===== src/rtl/lsu_mem_ctrl.sv =====
`default_nettype none
// =====================================================================
// lsu_mem_ctrl : load/store sequencer on a single-outstanding bus.
// Optional macro LSU_MISALIGN_CHECK_EN traps misaligned half/word/dword.
// Revision : 1.0
// =====================================================================
module lsu_mem_ctrl #(
  parameter int ADDR_W = 64,
  parameter int DATA_W = 64
) (
  input  logic                clk,
  input  logic                rst,
  input  logic                ls_load_en,
  input  logic                ls_store_en,
  input  logic [ADDR_W-1:0]   ls_addr,
  input  logic [DATA_W-1:0]   ls_store_data,
  input  logic [1:0]          ls_data_type,
  input  logic                ls_load_unsigned,
  input  logic [4:0]          ls_rd_idx,
  output logic                mem_req_valid,
  input  logic                mem_req_ready,
  output logic                mem_req_wen,
  output logic [ADDR_W-1:0]   mem_req_addr,
  output logic [DATA_W-1:0]   mem_req_wdata,
  output logic [DATA_W/8-1:0] mem_req_wstrb,
  input  logic                mem_rsp_valid,
  input  logic [DATA_W-1:0]   mem_rsp_rdata,
  output logic                ls_stall,
  output logic                ls_done,
  output logic [DATA_W-1:0]   ls_load_data,
`ifdef LSU_MISALIGN_CHECK_EN
  output logic                ls_misalign,
`endif
  output logic [4:0]          ls_load_rd_idx
);

  typedef enum logic [1:0] {
    S_IDLE = 2'd0,
    S_REQ  = 2'd1,
    S_RESP = 2'd2,
    S_DONE = 2'd3
  } state_t;

  state_t state, state_nxt;

  logic                req;
  logic                misalign;
  logic [7:0]          strb_base;
  logic [7:0]          wstrb_in;
  logic [DATA_W-1:0]   wdata_in;
  logic [DATA_W-1:0]   rsp_shift;
  logic [DATA_W-1:0]   load_ext;

  logic [ADDR_W-1:0]   addr_q;
  logic [1:0]          type_q;
  logic                unsigned_q;
  logic [4:0]          rd_q;
  logic                wen_q;
  logic [DATA_W-1:0]   wdata_q;
  logic [7:0]          wstrb_q;
  logic [DATA_W-1:0]   load_data_q;
  logic [4:0]          load_rd_q;
`ifdef LSU_MISALIGN_CHECK_EN
  logic                misalign_q;
`endif

  assign req = ls_load_en | ls_store_en;

  always_comb begin
    misalign = 1'b0;
`ifdef LSU_MISALIGN_CHECK_EN
    case (ls_data_type)
      2'b01:   misalign = ls_addr[0];
      2'b10:   misalign = |ls_addr[1:0];
      2'b11:   misalign = |ls_addr[2:0];
      default: misalign = 1'b0;
    endcase
`endif
  end

  // Store lanes: strobes and data slide up by the byte offset; bytes past lane 7 fall off.
  always_comb begin
    case (ls_data_type)
      2'b00:   strb_base = 8'h01;
      2'b01:   strb_base = 8'h03;
      2'b10:   strb_base = 8'h0F;
      default: strb_base = 8'hFF;
    endcase
    wstrb_in = ls_store_en ? (strb_base << ls_addr[2:0]) : 8'h00;
    wdata_in = ls_store_data << {ls_addr[2:0], 3'b000};
  end

  always_comb begin
    rsp_shift = mem_rsp_rdata >> {addr_q[2:0], 3'b000};
    case (type_q)
      2'b00:   load_ext = {{(DATA_W-8){~unsigned_q & rsp_shift[7]}},   rsp_shift[7:0]};
      2'b01:   load_ext = {{(DATA_W-16){~unsigned_q & rsp_shift[15]}}, rsp_shift[15:0]};
      2'b10:   load_ext = {{(DATA_W-32){~unsigned_q & rsp_shift[31]}}, rsp_shift[31:0]};
      default: load_ext = rsp_shift;
    endcase
  end

  always_comb begin
    state_nxt = state;
    ls_stall  = 1'b0;
    case (state)
      S_IDLE: begin
        if (req) begin
          ls_stall  = 1'b1;
          state_nxt = misalign ? S_DONE : S_REQ;
        end
      end
      S_REQ: begin
        ls_stall = 1'b1;
        if (mem_req_ready) state_nxt = S_RESP;
      end
      S_RESP: begin
        ls_stall = 1'b1;
        if (mem_rsp_valid) state_nxt = S_DONE;
      end
      S_DONE:  state_nxt = S_IDLE;
      default: state_nxt = S_IDLE;
    endcase
  end

  always_ff @(posedge clk) begin
    if (rst) begin
      state       <= S_IDLE;
      addr_q      <= '0;
      type_q      <= '0;
      unsigned_q  <= 1'b0;
      rd_q        <= '0;
      wen_q       <= 1'b0;
      wdata_q     <= '0;
      wstrb_q     <= '0;
      load_data_q <= '0;
      load_rd_q   <= '0;
`ifdef LSU_MISALIGN_CHECK_EN
      misalign_q  <= 1'b0;
`endif
    end else begin
      state <= state_nxt;
      if (state == S_IDLE && req) begin
        addr_q     <= ls_addr;
        type_q     <= ls_data_type;
        unsigned_q <= ls_load_unsigned;
        rd_q       <= ls_rd_idx;
        wen_q      <= ls_store_en;
        wdata_q    <= wdata_in;
        wstrb_q    <= wstrb_in;
`ifdef LSU_MISALIGN_CHECK_EN
        misalign_q <= misalign;
`endif
      end
      if (state == S_RESP && mem_rsp_valid && !wen_q) begin
        load_data_q <= load_ext;
        load_rd_q   <= rd_q;
      end
    end
  end

  assign mem_req_valid  = (state == S_REQ);
  assign mem_req_wen    = wen_q;
  assign mem_req_addr   = {addr_q[ADDR_W-1:3], 3'b000};
  assign mem_req_wdata  = wdata_q;
  assign mem_req_wstrb  = wstrb_q;
  assign ls_done        = (state == S_DONE);
  assign ls_load_data   = load_data_q;
  assign ls_load_rd_idx = load_rd_q;
`ifdef LSU_MISALIGN_CHECK_EN
  assign ls_misalign    = (state == S_DONE) & misalign_q;
`endif

endmodule
`default_nettype wire


===== config.mk =====
export PLATFORM = ihp-sg13g2
export DESIGN_NAME = lsu_mem_ctrl
export DESIGN_NICKNAME = d
export VERILOG_FILES = /design/src/rtl/lsu_mem_ctrl.sv
export SDC_FILE = /design/constraint.sdc
export NUM_CORES = 1
export LEC_CHECK = 0
export BUFFER_PORTS_ARGS = -buffer_cell sg13g2_buf_2
export CELL_PAD_IN_SITES_DETAIL_PLACEMENT = 2
export CELL_PAD_IN_SITES_GLOBAL_PLACEMENT = 2
export CORE_MARGIN = 25
export CORE_UTILIZATION = 35
export CTS_BUF_LIST = sg13g2_buf_2 sg13g2_buf_4 sg13g2_buf_8
export DETAILED_ROUTE_END_ITERATION = 16
export PLACE_DENSITY = 0.81
export REMOVE_ABC_BUFFERS = 1
export SLEW_MARGIN = 10
export SYNTH_ARGS = -nofsm -noshare
export SYNTH_HDL_FRONTEND = slang
export SYNTH_SLANG_ARGS = --single-unit

===== constraint.sdc =====
create_clock -name clk -period 1.6 [get_ports clk]
set_input_delay 0.08 -clock clk [delete_from_list [all_inputs] [get_ports clk]]
set_output_delay 0.08 -clock clk [all_outputs]
set_load 0.005 [all_outputs]

==> results.toml <==
[yosys]
yosys.area.top_type = "dfrbpq_1"
yosysMostFrequentCell = "dfrbpq_1"
syn_area_mm2 = 0.0230
syn_inst = 1357
syn_area_per_cell_um2 = 17.0
synthTopCellsByArea = "dfrbpq_1 (46%), mux2_1 (8.1%), mux4_1 (7.9%), nand2_1 (6.4%), a21oi_1 (5.5%)"
yosysWarnings = 1
ys_ff_latch = 216
synth_common_cells = "dfrbpq_1 (216), nand2_1 (202), a21oi_1 (140)"
synth_flop_cell = "dfrbpq_1"
ys_seq_area_share_pct = 45.9
synth_cell_types = 31
synth_top_area_share_pct = 45.9

[sta]
post-route-min-period_ps = 1490
fmax_ghz = 0.673
fanout_violations = 0
finalSetupViolCount = 0
tightest_slew_ps = 410
rsz0062_at_grt = "false"
hold_viol_final = 0
finClkSkew_ps = 9.37
slew_violations = 0
worst_slack_ps = 113
timing.setup.tns_ps = 0
relSlewSlack_pct = 83.6
timing.final.crit_share_pct = 92.9

[power_and_ir_drop]
p_leak_nw = 2260
power_mw = 13.4
power_density_mw_per_mm2 = 439
peakVddDrop_uv = 12800

[critical_path]
worst-path-buf-inv = 3
arrival_ps = 1640
critPathRequiredTime_ps = 1760
critical_path_class = "reg -> reg"
cpPeakStageDelay_ps = 260
r2r_slack_ps = 110
crit_end = "ls_load_data[62]"
crit_cells = 8
end_kind = "flop"
cp-startpoint = "addr_q[0]"
cpMaxStageDelayCell = "dfrbpq_2"
cp-start-kind = "flop"
cp_max_fo = 8
reg2reg_from = "addr_q[0]"
path_delay_family = "buffers and inverters"
r2r_cells = 8
r2r_end = "ls_load_data[62]"
path_cells = "buf_1, nor2b_1, a22oi_1, a21oi_2, nor3_2, buf_8, buf_2, a21oi_1"

[place]
place_area_mm2 = 0.0285
place_hpwl_um = 65600
place_ws_ps = 13.3
gp_routability_congestion = 0.600
port_buffers = 411

[clocking]
clockRootBuffer = "buf_8"
cts_tree = "built"
cts_buffers = 33
clk_pin_slew_ps = 40
htree_levels = 2
cts.sinks = 216
clock_latency_ps = 280
clockBufferDepth = 3

[global_routing]
grt_usage_pct = 11.2
grt_pass1_vias = 13672
antenna_found_initial = 0
grt_max_degree = 9
gr-total-overflow = 0
grt_pass1_wl_um = 117000

[detailed_routing]
first_pass_iters = 5
drt-metal2-wl_um = 46500
wire_per_inst_um = 39.5
wl_um = 83100
route.metal4.wl_um = 2210
vias = 12680
viasPerCell = 6.03
postRouteAntennaNets = 0
drc = 0
drt_iter0_markers = 866
wl_metal3_um = 34400

[final_layout]
fin_util_pct = 47.2
diodes = 0
stdcell_area_mm2 = 0.0306
nNetsFinal = 2307
layout-drive-gt1-share_pct = 25.9
synthToLayoutAreaGrowth_pct = 32.7

[die]
die_h_um = 307
core_mm2 = 0.0648
start_util_pct = 35.6
num_tap_cells = 0
die_w_um = 307
ios = 415
dieArea_mm2 = 0.0940
num_rows = 67

[run]
drv_cap = 0

[run_status]
status = "complete, no violations"

[hold_path]
hold_class = "in -> reg"
hold_start = "ls_store_data[1]"
per-stage QoR:
| stage | cells | hold WS, ps |
|---|---|---|
| finish | 2102 | 40.0 |
| CTS | 2095 | 1.22 |
| floorplan | 1385 | 133 |
| global route | 2102 | 10.5 |
| global placement | 1988 | 250 |
| detailed placement | 1988 | 257 |
state kept, by name, summed over array words and instances, names as in the netlist:
signal / cells
addr_q: 64
rd_q: 5
state: 2
unsigned_q: 1
ls_load_rd_idx: 5
type_q: 2
mem_req_wstrb: 8
mem_req_wdata: 64
mem_req_wen: 1
ls_load_data: 64
what timing repair did:
item,CTS,global route
hold buffers,71,4
hold endpoints to repair,71,4
endpoints found under the setup margin,0,54
setup buffers,0,3
resized for setup,0,8
worst reg2reg max path, stage delays in order, from the launching register on:
cell      delay (ps)
dfrbpq_2         260
buf_1            160
nor2b_1           90
a22oi_1          170
a21oi_2          120
nor3_2           190
buf_8            140
buf_2            140
a21oi_1           90
how the worst min path moves through the flow:
stage	end	slack, ps	cells after the start
2_1_floorplan	addr_q[0]	130	1
3_3_place_gp	addr_q[45]	250	3
3_5_place_dp	addr_q[49]	260	3
4_1_cts	ls_load_data[63]	1	3
5_1_grt	ls_load_data[57]	10	3
6_report	mem_req_wdata[1]	40	3
routing by layer:
metal,part of all wire (%),vias up,track usage (%)
Metal1,-,6209,-
Metal2,56,6203,29.3
Metal4,2.7,0,0.105
Metal3,41,268,16.6
Metal5,0,-,0
layout by cell type, fill, tap and decap left out:
master	n
nor2b_2	1
a221oi_1	33
buf_2	441
mux4_1	48
buf_8	51
mux2_2	1
dlygate4sd3_1	75
buf_1	142
and2_1	16
mux2_1	103
o21ai_1	74
nor3_1	61
nand2b_1	3
nor2_1	128
and3_1	1
or2_1	11
a21o_1	8
nand4_1	1
tielo	3
nand2_1	202
inv_2	1
nor3_2	3
nand3b_1	2
nor2b_1	17
inv_4	1
dfrbpq_1	212
nand3_1	11
nor4_2	1
a21oi_2	31
a21oi_1	140
a22oi_1	40
buf_4	5
dfrbpq_2	4
nor2_2	5
inv_1	10
tiehi	216
cells by family (layout without fill, tap and decap cells):
| logic type | count (synthesis) | in the layout | share of synthesized area [%] |
|---|---|---|---|
| compound gates | 326 | 326 | 14.8 |
| flops | 216 | 216 | 45.9 |
| simple gates | 463 | 463 | 15.9 |
| other cells | 2 | 219 | 0.0630 |
| mux | 152 | 152 | 16.1 |
| buf+inv | 198 | 726 | 7.19 |
power breakdown:
part           switching (mW)  internal (mW)
combinational            1.33           1.15
clock                    1.49           1.53
sequential              0.161           7.75
total                    2.99           10.4
area by class of cell:
cell class / count / area [µm²]
clock buffer: 33 / 778
clock inverter: 3 / 23.6
fill: 4259 / 34200
inverter: 9 / 49.0
multi-input combinational: 941 / 10800
sequential: 216 / 10600
tie: 219 / 1590
timing repair buffer: 681 / 6750
Power figures use the tool's default switching activity.
